[src/rtl/temp_poll_pkg.sv]
// Shared constants for the temperature-sensor poll sequencer: FSM encoding,
// default sensor addressing and small arithmetic helpers.
package temp_poll_pkg;

  localparam logic [1:0] ST_IDLE      = 2'd0;
  localparam logic [1:0] ST_CFG_WAIT  = 2'd1;
  localparam logic [1:0] ST_TICK_WAIT = 2'd2;
  localparam logic [1:0] ST_RD_WAIT   = 2'd3;

  localparam logic [6:0] DEF_SLAVE_ADDR = 7'h48;
  localparam logic [7:0] DEF_CFG_REG    = 8'h03;
  localparam logic [7:0] DEF_CFG_VALUE  = 8'h00;
  localparam logic [7:0] DEF_TEMP_REG   = 8'h00;

  // History slots behind the incoming sample in the 4-sample averaging window.
  localparam int HIST_DEPTH = 3;

  function automatic int cnt_width(input int limit);
    return (limit <= 2) ? 1 : $clog2(limit);
  endfunction

  // Truncating mean of four bytes through a 10-bit sum.
  function automatic logic [7:0] mean4(input logic [7:0] a, input logic [7:0] b,
                                       input logic [7:0] c, input logic [7:0] d);
    logic [9:0] sum;
    sum = {2'b00, a} + {2'b00, b} + {2'b00, c} + {2'b00, d};
    return 8'(sum >> 2);
  endfunction

endpackage

[src/rtl/temp_poll_ctrl_timer.sv]
// poll_timer: clear/enable up-counter that saturates at LIMIT-1 and flags
// the terminal count, so tc is high during the LIMIT-th enabled cycle.
module poll_timer
  import temp_poll_pkg::*;
#(
  parameter int LIMIT = 2
) (
  input  logic clk,
  input  logic rst_n,
  input  logic clear,
  input  logic en,
  output logic tc
);

  localparam int W = cnt_width(LIMIT);
  localparam logic [W-1:0] LAST = W'(LIMIT - 1);

  logic [W-1:0] count;

  always_ff @(posedge clk or negedge rst_n) begin
    if (!rst_n) begin
      count <= '0;
    end else if (clear) begin
      count <= '0;
    end else if (en && (count != LAST)) begin
      count <= count + 1'b1;
    end
  end

  assign tc = (count == LAST);

endmodule

[src/rtl/temp_poll_ctrl.sv]
// temp_poll_ctrl: writes the sensor config once, then polls the temperature
// register through i2c_dri with a hung-transaction timeout. Optional TEMP_AVG_EN
// turns temp_out into a 4-sample running mean.
module temp_poll_ctrl
  import temp_poll_pkg::*;
#(
  parameter int         POLL_CYCLES    = 100_000_000,
  parameter int         TIMEOUT_CYCLES = 1_000_000,
  parameter logic [6:0] SLAVE_ADDR     = DEF_SLAVE_ADDR,
  parameter logic [7:0] CFG_REG        = DEF_CFG_REG,
  parameter logic [7:0] CFG_VALUE      = DEF_CFG_VALUE,
  parameter logic [7:0] TEMP_REG       = DEF_TEMP_REG
) (
  input  logic       clk,
  input  logic       rst_n,
  input  logic       enable,
  input  logic       err_clr,
  output logic       i2c_exec,
  output logic       i2c_rd_wr_n,
  output logic [6:0] i2c_slave_addr,
  output logic [7:0] i2c_reg_addr,
  output logic [7:0] i2c_w_data,
  input  logic       i2c_done,
  input  logic [7:0] i2c_r_data,
  output logic [7:0] temp_out,
  output logic       temp_valid,
  output logic       timeout_err,
  output logic       busy
);

  logic [1:0] state;
  logic [1:0] state_next;
  logic       cfg_done;
  logic       in_txn;
  logic       next_in_txn;
  logic       poll_tc;
  logic       wait_tc;
  logic       rd_ok;
  logic       timeout_hit;

  assign in_txn      = (state == ST_CFG_WAIT) || (state == ST_RD_WAIT);
  assign next_in_txn = (state_next == ST_CFG_WAIT) || (state_next == ST_RD_WAIT);
  assign rd_ok       = (state == ST_RD_WAIT) && i2c_done;
  // A done arriving in the expiry cycle wins over the timeout.
  assign timeout_hit = in_txn && wait_tc && !i2c_done;

  assign i2c_slave_addr = SLAVE_ADDR;
  assign i2c_w_data     = CFG_VALUE;

  // Poll interval: held (not cleared) while parked in IDLE.
  poll_timer #(.LIMIT(POLL_CYCLES)) u_poll_timer (
    .clk   (clk),
    .rst_n (rst_n),
    .clear (in_txn),
    .en    (state == ST_TICK_WAIT),
    .tc    (poll_tc)
  );

  poll_timer #(.LIMIT(TIMEOUT_CYCLES)) u_wait_timer (
    .clk   (clk),
    .rst_n (rst_n),
    .clear (!in_txn),
    .en    (in_txn),
    .tc    (wait_tc)
  );

  always_comb begin
    state_next = state;
    case (state)
      ST_IDLE: begin
        if (enable) state_next = cfg_done ? ST_TICK_WAIT : ST_CFG_WAIT;
      end
      ST_CFG_WAIT, ST_RD_WAIT: begin
        if (i2c_done || wait_tc) state_next = ST_TICK_WAIT;
      end
      ST_TICK_WAIT: begin
        if (!enable)      state_next = ST_IDLE;
        else if (poll_tc) state_next = cfg_done ? ST_RD_WAIT : ST_CFG_WAIT;
      end
      default: state_next = ST_IDLE;
    endcase
  end

  always_ff @(posedge clk or negedge rst_n) begin
    if (!rst_n) begin
      state        <= ST_IDLE;
      cfg_done     <= 1'b0;
      i2c_exec     <= 1'b0;
      busy         <= 1'b0;
      i2c_rd_wr_n  <= 1'b1;
      i2c_reg_addr <= CFG_REG;
      timeout_err  <= 1'b0;
      temp_valid   <= 1'b0;
    end else begin
      state      <= state_next;
      i2c_exec   <= next_in_txn;
      busy       <= next_in_txn;
      temp_valid <= rd_ok;
      if ((state_next == ST_CFG_WAIT) && (state != ST_CFG_WAIT)) begin
        i2c_rd_wr_n  <= 1'b0;
        i2c_reg_addr <= CFG_REG;
      end else if ((state_next == ST_RD_WAIT) && (state != ST_RD_WAIT)) begin
        i2c_rd_wr_n  <= 1'b1;
        i2c_reg_addr <= TEMP_REG;
      end
      if ((state == ST_CFG_WAIT) && i2c_done) cfg_done <= 1'b1;
      if (timeout_hit)  timeout_err <= 1'b1;
      else if (err_clr) timeout_err <= 1'b0;
    end
  end

`ifdef TEMP_AVG_EN
  logic [7:0] hist [HIST_DEPTH];
  logic       primed;

  // hist[0] is the newest stored sample; the first good read fills every slot.
  always_ff @(posedge clk or negedge rst_n) begin
    if (!rst_n) begin
      primed   <= 1'b0;
      temp_out <= 8'h00;
      for (int i = 0; i < HIST_DEPTH; i++) hist[i] <= 8'h00;
    end else if (rd_ok) begin
      primed <= 1'b1;
      if (!primed) begin
        temp_out <= i2c_r_data;
        for (int i = 0; i < HIST_DEPTH; i++) hist[i] <= i2c_r_data;
      end else begin
        temp_out <= mean4(i2c_r_data, hist[0], hist[1], hist[2]);
        hist[0]  <= i2c_r_data;
        for (int i = 1; i < HIST_DEPTH; i++) hist[i] <= hist[i-1];
      end
    end
  end
`else
  always_ff @(posedge clk or negedge rst_n) begin
    if (!rst_n) begin
      temp_out <= 8'h00;
    end else if (rd_ok) begin
      temp_out <= i2c_r_data;
    end
  end
`endif

endmodule
[config.mk]
export PLATFORM = ihp-sg13g2
export DESIGN_NAME = temp_poll_ctrl
export DESIGN_NICKNAME = d
export VERILOG_FILES = /design/src/rtl/temp_poll_pkg.sv /design/src/rtl/temp_poll_ctrl_timer.sv /design/src/rtl/temp_poll_ctrl.sv
export SDC_FILE = /design/constraint.sdc
export NUM_CORES = 1
export LEC_CHECK = 0
export BUFFER_PORTS_ARGS = -buffer_cell sg13g2_buf_1
export CAP_MARGIN = 20
export CORE_MARGIN = 25
export CORE_UTILIZATION = 52
export CTS_CLUSTER_DIAMETER = 60
export DETAILED_ROUTE_END_ITERATION = 12
export PLACE_DENSITY = 0.76
export SLEW_MARGIN = 20
export SYNTH_ARGS = -nofsm -noshare
export SYNTH_HDL_FRONTEND = slang
export SYNTH_SLANG_ARGS = --single-unit
[constraint.sdc]
create_clock -name clk -period 1.1 [get_ports clk]
set_input_delay 0.11 -clock clk [delete_from_list [all_inputs] [get_ports clk]]
set_output_delay 0.11 -clock clk [all_outputs]
set_load 0.1 [all_outputs]
==> results of run 1 <==
## per-stage QoR
stage / utilization, % / std cells
3_3_place_gp: 61.2 / 441
6_report: 72.4 / 503
3_5_place_dp: 61.2 / 441
2_1_floorplan: - / 360
4_1_cts: 68.6 / 488
5_1_grt: 72.4 / 503
## flip-flops by register name (all words and copies together), names as in the netlist
register / flops
u_poll_timer.count: 27
u_wait_timer.count: 20
temp_out: 8
busy: 1
cfg_done: 1
i2c_rd_wr_n: 1
i2c_reg_addr: 1
state: 1
temp_valid: 1
timeout_err: 1
## routing by layer
layer | up-vias | GRT usage [%] | part of all wire, %
Metal1 | 1482 | - | -
Metal2 | 1349 | 17.1 | 54
Metal3 | 122 | 10.5 | 41
Metal4 | 0 | 0 | 5.8
Metal5 | - | 0 | 0
## worst max path at each step
stage | end | startpoint | depth (start not counted)
2_1_floorplan | u_poll_timer.count[15]$_DFFE_PN0P_ | state[1]$_DFF_PN0_ | 6
3_3_place_gp | u_poll_timer.count[2]$_DFFE_PN0P_ | u_poll_timer.count[24]$_DFFE_PN0P_ | 6
3_5_place_dp | u_poll_timer.count[18]$_DFFE_PN0P_ | u_poll_timer.count[1]$_DFFE_PN0P_ | 6
4_1_cts | i2c_rd_wr_n$_DFFE_PN1P_ | u_poll_timer.count[21]$_DFFE_PN0P_ | 5
5_1_grt | u_poll_timer.count[2]$_DFFE_PN0P_ | u_poll_timer.count[24]$_DFFE_PN0P_ | 6
6_report | u_poll_timer.count[6]$_DFFE_PN0P_ | u_poll_timer.count[24]$_DFFE_PN0P_ | 6
## worst min-delay path, cell delays in order
cell	delay (ns)
sg13g2_buf_1	0.08
sg13g2_a21oi_1	0.08
sg13g2_a221oi_1	0.05
## cell usage after synthesis, types with 7 or more instances
| master | n |
|---|---|
| sg13g2_a21oi_1 | 14 |
| sg13g2_and4_1 | 8 |
| sg13g2_buf_1 | 31 |
| sg13g2_dfrbpq_1 | 62 |
| sg13g2_inv_1 | 19 |
| sg13g2_mux2_1 | 11 |
| sg13g2_nand2_1 | 18 |
| sg13g2_nand3_1 | 14 |
| sg13g2_nand4_1 | 11 |
| sg13g2_nor2_1 | 41 |
| sg13g2_nor3_1 | 13 |
| sg13g2_o21ai_1 | 15 |
| sg13g2_xnor2_1 | 21 |
| sg13g2_xor2_1 | 7 |
## area by class of cell
class	count	area [sq um]	share of cell area, %
Tie cell	21	152	1.95
Sequential cell	62	3060	39.2
Clock inverter	2	10.9	0.140
Clock buffer	27	464	5.95
Inverter	19	103	1.33
Multi-Input combinational cell	221	2530	32.4
Timing Repair Buffer	151	1480	19.0
## kinds of logic (layout without fill, tap and decap cells)
kind of cell | Yosys count | count (layout) | synth area share [%]
other | 2 | 21 | 0.248
muxes | 11 | 11 | 3.41
DFF | 62 | 62 | 51.9
xor gates and xnor gates | 28 | 28 | 6.95
buffers and inverters | 56 | 199 | 7.23
and+or+nand+nor | 148 | 148 | 24.6
AOI/OAI and AO/OA | 34 | 34 | 5.58
## what timing repair did
item                                   4_1_cts  5_1_grt
setup endpoints to repair                   34       51
setup buffers                                9       16
hold buffers                                10        0
resized for setup                           16       53
pin swaps                                   22       44
endpoints found under the hold margin       10        0
## power by group
part	total [W]	internal (W)	switching, W
registers	0.00324	0.00320	0.0000427
logic	0.000526	0.000182	0.000344
clock network	0.00186	0.00120	0.000657
==> impl.org, run 1 <==
** Outcome
- The flow ran to the end, but the final reports show violations.
- Failing checks :: max-fanout violations, negative setup slack

** Critical path
- Combined buffer and inverter count along the critical path :: 1
- Type of the worst setup path :: register to register
- Crit Path Max Fanout :: 3
- The largest single stage delay on the critical path is 0.25 ns.
- Endpoint of the most critical register-to-register path :: u_poll_timer.count[6]$_DFFE_PN0P_
- The signal on the critical path passes through nand4_1 -> nor4_2 -> buf_2 -> a21oi_2 -> and2_2 -> mux2_1.
- The startpoint identified for the worst register-to-register timing path is u_poll_timer.count[24]$_DFFE_PN0P_.
- Cells on worst reg2reg path :: 6
- Broken down by cell family, the worst path's largest delay share belongs to simple AND/OR/NAND/NOR gates.
- Worst setup EP type :: register
- Data arrives at the worst endpoint at around 1.4 ns.
- Flop-to-flop setup slack :: -0.13 ns
- The worst setup path is launched from a register.
- Data on the critical path is required at its endpoint by ~1.3 ns.
- The largest individual stage delay along the critical path comes from the cell sg13g2_nor4_2.

** Floorplan
- Starting utilization of the core area :: 54.3%
- Area of the core region :: 0.0108 sq mm
- Std-Cell Rows :: 27
- approximately 50 I/O pins were placed.
- Die Area :: between 0.02 and 0.025 sq mm
- Die span in x :: 156 um
- In this run the vertical extent of the chip is 156 um.
- During tapcell insertion the tool placed 0 well taps.

** Layout
- Fill cell count :: 425
- After routing the design area is 0.00780 sq mm.
- The library cells used most frequently in the layout, excluding fill and tap cells, are sg13g2_buf_1, sg13g2_dfrbpq_1, sg13g2_nor2_1.
- Final #Nets :: 506
- Layout cell share with drive strength beyond 1 :: 21.1%
- Layout-stage area growth over the synthesis result :: 33.4%
- 0 antenna diodes ended up in the layout.
- Most frequent standard cell in the layout excluding fill and tap cells :: sg13g2_buf_1

** Yosys
- Number of distinct library cells after synthesis :: 35
- The share of the Yosys chip area taken by registers is 51.9%.
- For this run, the leading register cell type out of synthesis is sg13g2_dfrbpq_1.
- Averaged over all synthesized cells, the footprint is 17.1 sq um.
- For this run, the number of Yosys warnings is 1.
- In this run, synthesis produced a sequential element count of 62.
- Synthesis produced 341 cells.
- Of all cell types, the one taking the most synthesized area is sg13g2_dfrbpq_1.
- The share of synthesized area in the top cell type comes to 51.9%.
- Netlist area before placement :: 0.00585 sq mm
- Synth top area cells :: sg13g2_dfrbpq_1, sg13g2_xnor2_1, sg13g2_nor2_1

** Power and ir drop
- VDD sags by at most 5390 uV.
- After layout, the design draws a total of 0.00563 W.
- The analysis attributes to cell leakage a power of around 250 nW.
- In this run the power density over the cells is 721 mW/mm^2.

** Timing
- The number of max-fanout violations in the final report came to 1.
- For the pin with the worst max-slew slack, the measured transition is 0.439 ns.
- Setup violations remaining at the end of the flow were counted as 28.
- Minimum period implied by the final worst setup slack :: 1.23 ns
- Post-route setup slack :: -0.132 ns
- Final critical-path share of the clock period :: 112%
- RSZ-0062 raised after global routing :: yes
- The number of slew-limit violations in the final report is 0.
- Final hold analysis gives a worst-case slack of between 0.02 and 0.025 ns.
- Setup total negative slack on the finished layout was measured at -2.17 ns.
- Worst max-slew margin expressed relative to the limit :: 82.5%
- On the final layout, the worst clock skew is 0.00853 ns.
- Derived from the worst setup path, the maximum achievable clock frequency is 812 MHz.
- Number of endpoints with negative hold slack in the final report :: 0

** Clock network
- TritonCTS clock tree :: done
- The cell sitting at the root of the clock tree is a sg13g2_buf_4.
- Maximum root-to-sink buffer count :: 2
- Clk sink count :: 62
- Register clock-pin slew on the reported worst setup and hold paths :: 0.03 ns
- Clock tree synthesis inserted a total of 17 buffers.
- H-tree Lvls :: 4
- Clock latency on the worst-skew pair, taken at its later pin, is 0.33 ns.

** Global route
- Wire length of the first global-routing pass :: 18.1 mm
- The number of antenna violations at the first check in global routing was 0.
- Maximum number of pins on one net before global-route repair :: 17
- The number of global-route vias before repair was 2827.
- Total GRT Usage :: 6.71%
- Leftover overflow at the end of global routing :: 0

** Drt
- Routed length on Metal3 :: roughly 5.1 mm
- Wire segments on Metal4 add up to roughly 740 um in the final route.
- Antenna-violating nets left :: 0
- Iteration-0 DRC count of the detailed router :: 239
- Post-detailed-route wirelength per cell :: approximately 25 um
- For this block, wires on Metal2 add up to 6.82 mm.
- Sum of routed wire length over all layers :: ~13 mm
- Number of iterations in the first detailed-routing pass :: 4
- Via count :: 2953
- Dividing the detail-routed via count by the number of cells gives 5.87.
- Remaining routing DRC violations :: 0

** Min path
- Class of the most critical hold timing path :: input pin to register
- The worst hold path passes through 3 cells.
- The worst hold path terminates at state[1]$_DFF_PN0_.
- The worst hold path begins at enable.

** Place
- Count of input and output buffers :: 27
- The wire-length estimate of the detail-placed layout is 8.00 mm.
- Routability-driven placement finished with a final weighted congestion of between 0.5 and 0.6.
- DP Worst Slack :: -0.123 ns
- In this run the cell area measured after placement is 0.00660 sq mm.

** Flow run
- Max-Cap Viols :: 0
No activity file was read; power rests on OpenSTA's default activity.
==> run 2, diff against run 1 <==
--- a/config.mk
+++ b/config.mk
@@ -11,6 +11,7 @@
 export CORE_UTILIZATION = 52
 export CTS_CLUSTER_DIAMETER = 60
 export DETAILED_ROUTE_END_ITERATION = 12
+export MAX_ROUTING_LAYER = Metal4
 export PLACE_DENSITY = 0.76
 export SLEW_MARGIN = 20
 export SYNTH_ARGS = -nofsm -noshare
==> run 2 against run 1 <==
Effect of this change:
- sequential share of layout area grew 0.097 points
- clock-buffer cell count unchanged
- the run still ends with max-fanout violations, negative setup slack unresolved
- first-iteration DRC count fell by 20%
- fmax grew 2.9%
- utilization is 0.13 points lower
==> impl.org, run 2 (synthesized netlist as in run 1, its figures left out) <==
** Outcome
- Result of the run :: finished, violations left
- The final reports fail on max-fanout violations, negative setup slack.

** Timing
- In the post-route analysis, the smallest setup slack over all paths is -0.0976 ns.
- Final critical-path share of the clock period :: 109%
- The number of slew-limit violations in the final report came to 0.
- Measured slew at the worst slew-check pin :: 0.438 ns
- Setup repair after global routing could not meet its margin everywhere.
- Setup violations remaining at the end of the flow were counted as 27.
- Minimum period implied by the final worst setup slack :: 1.20 ns
- Number of max-fanout violations in the final report :: 1
- Number of endpoints with negative hold slack in the final report :: 0
- Top achievable clock speed :: 835 MHz
- Setup TNS Final :: -1.33 ns
- Worst max-slew margin expressed relative to the limit :: 82.5%
- Post-route clock skew :: 0.00374 ns

** Floorplan
- Tapcell count :: 0
- 49 I/O pins were placed.
- Std-Cell Rows :: 27
- Starting utilization of the core area :: between 50 and 60%
- After floorplanning, the core was sized to cover 0.0108 sq mm.
- Die span in x :: ~160 um
- Die Area :: between 0.02 and 0.025 sq mm
- Measured along the y axis, the die boundary spans 156 um.

** Drt
- Remaining routing DRC violations :: 0
- Number of iterations in the first detailed-routing pass :: 4
- Sum of routed wire length over all layers :: 12.2 mm
- Iteration-0 DRC count of the detailed router :: 192
- The detail route stage leaves a number of antenna-violating nets equal to 0.
- Dividing the detail-routed via count by the number of cells gives 5.81.
- Via count :: 2928
- Post-detailed-route wirelength per cell :: between 20 and 25 um

** Clock network
- Register clock-pin slew on the reported worst setup and hold paths :: roughly 0.03 ns
- At the later pin of the worst-skew pair, clock insertion delay measures 0.33 ns.
- TritonCTS built the clock tree.
- In this run the clock root is driven by a sg13g2_buf_4.
- Maximum root-to-sink buffer count :: 2
- Clk sink count :: 62
- H-tree Lvls :: 4
- Clock tree synthesis inserted a total of 17 buffers.

** Critical path
- The worst register-to-register path begins at u_poll_timer.count[24]$_DFFE_PN0P_.
- Type of the worst setup path :: register to register
- At the worst endpoint, the arrival time is approximately 1.4 ns.
- In this run the worst path has a maximum fanout of 3.
- STA classifies the critical path endpoint as a register.
- STA puts the critical path data required time at 1.31 ns.
- Endpoint of the most critical register-to-register path :: u_poll_timer.count[6]$_DFFE_PN0P_
- Cells on worst reg2reg path :: 6
- CP Launch Type :: register
- For flop-to-flop paths, the worst setup slack is -0.1 ns.

** Global route
- Global routing used 9.34% of the available tracks across all layers.
- The number of global-route vias before repair is 2841.
- Maximum number of pins on one net before global-route repair :: 17
- Leftover overflow at the end of global routing :: 0
- The number of antenna violations at the first check in global routing is 0.
- Wire length of the first global-routing pass :: about 18 mm

** Place
- During placement, the flow inserted port buffers numbering 27.
- At the placement stage, the worst setup path has a slack of -0.123 ns.
- Final weighted congestion in routability-driven placement :: 0.678
- Detailed placement HPWL :: 8.00 mm
- # placed instances :: 441
- Area of placed instances :: about 0.0066 sq mm

** Layout
- Final standard cell area without fillers :: between 0.007 and 0.008 sq mm
- Fill cell count :: 425
- Ranked by flip-flop count, first place goes to u_poll_timer.count.
- The repair_antennas step left the layout with diodes totalling 0.
- Non-Filler Instances :: 504
- Compared with the post-synthesis result, the final layout area differs by 33.2%.
- Final #Nets :: ~500
- Largest regs :: u_poll_timer.count (27), u_wait_timer.count (20), temp_out (8)
- Storage cell area :: 0.00306 sq mm
- Final standard cell utilization of the core :: 72.3%
- Number of flip-flops under the largest register name :: 27
- Most frequent standard cell in the layout excluding fill and tap cells :: sg13g2_buf_1
- In the final layout, the multi-input gates occupy 0.00252 sq mm.
- Leaving out fill and tap cells, the most frequent cells in the layout are sg13g2_buf_1, sg13g2_dfrbpq_1, sg13g2_nor2_1.
- Layout cell share with drive strength beyond 1 :: between 20% and 30%

** Power and ir drop
- In this run switching power makes up around 18% of total power.
- VDD sags by at most 6540 uV.
- In this run the power spent charging and discharging nets is 0.00103 W.
- Power density cells :: 721 mW/mm^2
- In this run, the combinational gates consume 9.2% of the power.
- Cell internal power was estimated by the tool at 0.00458 W.
- In this run, flip-flops and latches consume 57.8% of the power.
- Static leakage power :: 252 nW
- Clock network fraction of total power :: 33.0%

** Min path
- In this run the most critical hold path is launched from enable.
- Cell depth of the worst hold path :: 3
- The path with the worst hold slack has its endpoint at state[1]$_DFF_PN0_.
- The path class of the tightest hold or removal check is input pin to register.

** Flow run
- Across the run, the number of max-cap violations was 0.
==> run 2: cell types whose count changed in the layout (fill, tap and decap cells not counted), sizes merged <==
cell	change
buf	+1
==> run 2: power by group through the flow <==
stage | sequential [W] | combinational, W | clock, W
6_report | 0.00324 | 0.000515 | 0.00186
5_1_grt | 0.00325 | 0.000559 | 0.00200
4_1_cts | 0.00323 | 0.000476 | 0.00188
3_5_place_dp | 0.00326 | 0.000430 | 0
3_3_place_gp | 0.00326 | 0.000416 | 0
2_1_floorplan | 0.00328 | 0.000271 | 0
==> run 2: what timing repair did <==
item / 4_1_cts / 5_1_grt
hold endpoints to repair: 10 / 0
gates resized for setup: 16 / 49
hold buffers: 10 / 0
endpoints found under the setup margin: 34 / 51
pin swaps: 22 / 38
setup buffers: 9 / 17
==> run 2: cell type report <==
cell class | count | share of cell area [%]
clock buffer | 27 | 5.96
inverter | 19 | 1.33
clock inverter | 2 | 0.140
sequential | 62 | 39.3
timing repair buffer | 152 | 18.9
tie | 21 | 1.96
multi-input combinational | 221 | 32.3
==> run 2: metal layers <==
metal   GRT usage [%]  wire, um
Metal5              -         0
Metal4              0       566
Metal3           10.5      5180
Metal2           17.1      6450
==> run 2: stage by stage <==
| step | power [W] | hold WS (ns) |
|---|---|---|
| 4_1_cts | 0.00558 | 0.0155 |
| 6_report | 0.00562 | 0.0255 |
| 3_3_place_gp | 0.00367 | 0.285 |
| 2_1_floorplan | 0.00355 | 0.207 |
| 3_5_place_dp | 0.00369 | 0.282 |
| 5_1_grt | 0.00581 | 0.0237 |
==> run 2: worst max-delay path: stages, from the launching register on <==
cell	delay, ns
sg13g2_dfrbpq_1	0.18
sg13g2_nand4_1	0.21
sg13g2_nor4_2	0.23
sg13g2_buf_2	0.14
sg13g2_a21oi_2	0.08
sg13g2_and2_2	0.11
sg13g2_mux2_1	0.13
==> run 2: worst max path at each step <==
stage / startpoint / depth (start not counted) / slack (ns) / endpoint
floorplan: state[1]$_DFF_PN0_ / 6 / -0.04 / u_poll_timer.count[15]$_DFFE_PN0P_
CTS: u_poll_timer.count[21]$_DFFE_PN0P_ / 5 / -0.06 / i2c_rd_wr_n$_DFFE_PN1P_
global route: u_poll_timer.count[24]$_DFFE_PN0P_ / 6 / -0.19 / u_poll_timer.count[2]$_DFFE_PN0P_
detailed placement: u_poll_timer.count[1]$_DFFE_PN0P_ / 6 / -0.12 / u_poll_timer.count[18]$_DFFE_PN0P_
global placement: u_poll_timer.count[24]$_DFFE_PN0P_ / 6 / -0.06 / u_poll_timer.count[2]$_DFFE_PN0P_
finish: u_poll_timer.count[24]$_DFFE_PN0P_ / 6 / -0.1 / u_poll_timer.count[6]$_DFFE_PN0P_
==> run 3, diff against run 2 <==
--- a/config.mk
+++ b/config.mk
@@ -8,11 +8,12 @@
 export BUFFER_PORTS_ARGS = -buffer_cell sg13g2_buf_1
 export CAP_MARGIN = 20
 export CORE_MARGIN = 25
-export CORE_UTILIZATION = 52
+export CORE_UTILIZATION = 55
+export CTS_BUF_LIST = sg13g2_buf_4
 export CTS_CLUSTER_DIAMETER = 60
 export DETAILED_ROUTE_END_ITERATION = 12
 export MAX_ROUTING_LAYER = Metal4
-export PLACE_DENSITY = 0.76
+export PLACE_DENSITY = 0.77
 export SLEW_MARGIN = 20
 export SYNTH_ARGS = -nofsm -noshare
 export SYNTH_HDL_FRONTEND = slang
==> constraint.sdc (replaced) <==
create_clock -name clk -period 1.38 [get_ports clk]
set_input_delay 0.138 -clock clk [delete_from_list [all_inputs] [get_ports clk]]
set_output_delay 0.138 -clock clk [all_outputs]
set_load 0.1 [all_outputs]
==> run 3 against run 2 <==
Effect of this change:
- the flow finishes with violations (max-fanout violations)
- clock skew grew 0.0010 ns
- via count shrank 17%
- worst hold slack gained 0.023 ns
- utilization shrank 9.3 points
- setup slack gained 0.20 ns
- largest cell class unchanged
- highest routed layer unchanged
==> impl.org, run 3 (synthesized netlist as in run 1, its figures left out) <==
** Layout
- Commonest cells after routing, fill and taps aside :: sg13g2_dfrbpq_1, sg13g2_buf_1, sg13g2_nor2_1
- Number of flip-flops under the largest register name :: 27
- Leaving out fill and tap cells, the most frequent cell in the layout is sg13g2_dfrbpq_1.
- Largest regs :: u_poll_timer.count (27), u_wait_timer.count (20), temp_out (8)
- Final #Nets :: 408
- Relative to the synthesized area, the layout overhead comes to 8.19%.
- Cells fill 63.0% of the core in the end.
- Counting flops per register, the top entry is u_poll_timer.count.
- After filler insertion, the fill cell instance count of the layout stands at about 520.
- Multi-input combinational cell area :: 0.00238 sq mm
- Layout cell share with drive strength beyond 1 :: 7.59%
- Storage cell area :: 0.00304 sq mm
- The finished cells cover 0.00633 sq mm.
- The number of antenna diodes in the final layout is 0.

** Critical path
- Crit Path Max Fanout :: 7
- At the worst endpoint, the required time is 1.54 ns.
- Across all register-to-register paths, the minimum setup slack is between 0.09 and 0.1 ns.
- The startpoint identified for the worst register-to-register timing path is u_poll_timer.count[23]$_DFFE_PN0P_.
- Endpoint of the most critical register-to-register path :: i2c_rd_wr_n$_DFFE_PN1P_
- CP Launch Type :: register
- The most critical setup path has its startpoint at u_poll_timer.count[23]$_DFFE_PN0P_.
- CP Data Arrival Time :: 1.44 ns
- The number of cells on the worst reg-to-reg path is 6.
- STA classifies the critical path endpoint as a register.
- Type of the worst setup path :: register to register
- The most critical setup path has its endpoint at i2c_rd_wr_n$_DFFE_PN1P_.

** Global route
- The total overflow left after global routing is 0.
- For this run, the total global-route usage over all layers was measured as 8.21%.
- Maximum number of pins on one net before global-route repair :: 17
- The number of antenna violations at the first check in global routing is 0.
- The first global-routing pass estimated 15.9 mm of wire.
- The number of global-route vias before repair is roughly 2.6k.

** Timing
- The final number of hold-violating endpoints was 0.
- Setup TNS Final :: 0 ns
- Measured against its own limit, the worst slew margin works out to between 80% and 90%.
- In the post-route analysis, the smallest setup slack over all paths is roughly 0.10 ns.
- On the final layout, the worst clock skew is roughly 0.0048 ns.
- Top achievable clock speed :: 781 MHz
- The number of max-fanout violations in the final report is 1.
- Setup repair after global routing left no endpoint under its margin.
- The worst path uses 92.8% of the clock period.
- Number of failing setup endpoints in the final timing report :: 0
- Worst slack on hold paths :: a little under 0.05 ns
- The number of slew-limit violations in the final report came to 0.
- The smallest clock period supported by the final layout is computed as 1.28 ns.
- Measured slew at the worst slew-check pin :: 0.433 ns

** Outcome
- The checks that failed: max-fanout violations.
- The run finished, with violations left.

** Power and ir drop
- Switching Share :: 17.6%
- Summed over all nets, the switching power comes to between 0.0006 and 0.0007 W.
- Sequential share of power :: between 70% and 80%
- The share of total power dissipated in the clock network is 22.8%.
- Relative contribution of combinational cells to total power :: 7.2%
- Dividing total power by cell area gives a power density of 587 mW/mm^2.
- Static leakage power :: 259 nW
- The internal power of the cells totals 0.00306 W.
- VDD sags by at most 6070 uV.

** Clock network
- Maximum root-to-sink buffer count :: 2
- CTS Root Buffer Type :: sg13g2_buf_4
- Clk sink count :: 62
- Clock buffer count from CTS :: 17
- TritonCTS clock tree :: done
- After clock tree synthesis, the clock-pin slew on the worst setup and hold paths is around 0.040 ns.
- Clock latency on the worst-skew pair, taken at its later pin, is around 0.28 ns.
- H-tree Lvls :: 4
- Buffers inserted to repair hold after CTS numbered 0.

** Drt
- Remaining routing DRC violations :: 0
- Ratio of routed vias to standard cells :: 6.17
- The routed design uses 270 um of Metal4 wire.
- Summed over all layers, the routed wires come to 9.62 mm.
- Number of iterations in the first detailed-routing pass :: 4
- Via count :: between 2k and 2.5k
- The highest metal layer carrying signal wires in the routed design is Metal4.
- Routed length on Metal3 :: 4.63 mm
- Metal2 wire length :: 4.72 mm
- Post-detailed-route wirelength per cell :: roughly 24 um
- Antenna-violating nets left :: 0
- Iteration-0 DRC count of the detailed router :: 127

** Floorplan
- Std-Cell Rows :: 26
- The die is 153 um wide.
- The floorplan step defined a die boundary enclosing 0.0234 sq mm.
- Pin placement for this block handled 49 I/O pins.
- Starting utilization of the core area :: 58.2%
- Die H :: 153 um
- Area of the core region :: 0.0100 sq mm
- Tapcell count :: 0

** Place
- The placed instances occupy a cell area of 0.00605 sq mm.
- The count of buffers added on input and output ports is 27.
- Detailed placement ended at an HPWL of 7.42 mm.
- OpenSTA, run right after detailed placement, puts the worst setup slack at 0.0811 ns.
- At the end of routability-driven placement, the weighted congestion stood at 0.684.

** Flow run
- Max-Cap Viols :: 0

** Min path
- Class of the most critical hold timing path :: input pin to register
==> run 3: changes by cell type in the layout (fill, tap and decap cells not counted), sizes merged <==
cell	previous run	this run
buf	169	70
dlygate4sd3	10	0
==> run 3: critical path, stage by stage, from the launching register on <==
cell and delay [ns]:
sg13g2_dfrbpq_1 0.22, sg13g2_nand4_1 0.13, sg13g2_buf_4 0.11, sg13g2_nor4_2 0.20, sg13g2_and3_1 0.25, sg13g2_nand4_1 0.15
sg13g2_nor2b_1 0.10
==> run 3: layout make-up <==
type	instances	share of cell area [%]
Sequential cell	62	48.0
Multi-Input combinational cell	221	37.5
Timing Repair Buffer	53	6.34
Clock buffer	17	3.90
Tie cell	21	2.41
Inverter	19	1.63
Clock inverter	2	0.172
==> run 3: worst min path at each step <==
stage,start,end,slack [ns],cells after the start
after CTS,i2c_done,temp_valid$_DFF_PN0_,0.03,3
after detailed placement,timeout_err$_DFFE_PN0P_,timeout_err$_DFFE_PN0P_,0.29,2
final,i2c_r_data[5],temp_out[5]$_DFFE_PN0P_,0.05,2
after global placement,timeout_err$_DFFE_PN0P_,timeout_err$_DFFE_PN0P_,0.28,2
after floorplan,rst_n,busy$_DFF_PN0_,0.24,0
after global routing,i2c_r_data[5],temp_out[5]$_DFFE_PN0P_,0.02,2
==> run 3: layer usage <==
metal   global-route usage, %  vias up
Metal1                      -     1272
Metal2                   14.1     1112
Metal3                   10.0       55
Metal4                      0        0
Metal5                      -        -
==> run 3: power groups by stage <==
stage / Sequential (W) / Combinational (W) / Clock, W
final: 0.00260 / 0.000269 / 0.000847
after global routing: 0.00261 / 0.000295 / 0.000947
after CTS: 0.00260 / 0.000266 / 0.000865
after detailed placement: 0.00262 / 0.000261 / 0
after global placement: 0.00262 / 0.000258 / 0
after floorplan: 0.00261 / 0.000216 / 0
==> run 3: repair_timing <==
item,CTS,global route
gates resized for setup,0,1
setup endpoints to repair,0,4
setup buffers,0,2
==> run 3: stage by stage <==
stage,std cells,power (W)
2_1_floorplan,360,0.00283
3_3_place_gp,374,0.00288
3_5_place_dp,374,0.00289
4_1_cts,393,0.00373
5_1_grt,395,0.00385
6_report,395,0.00372
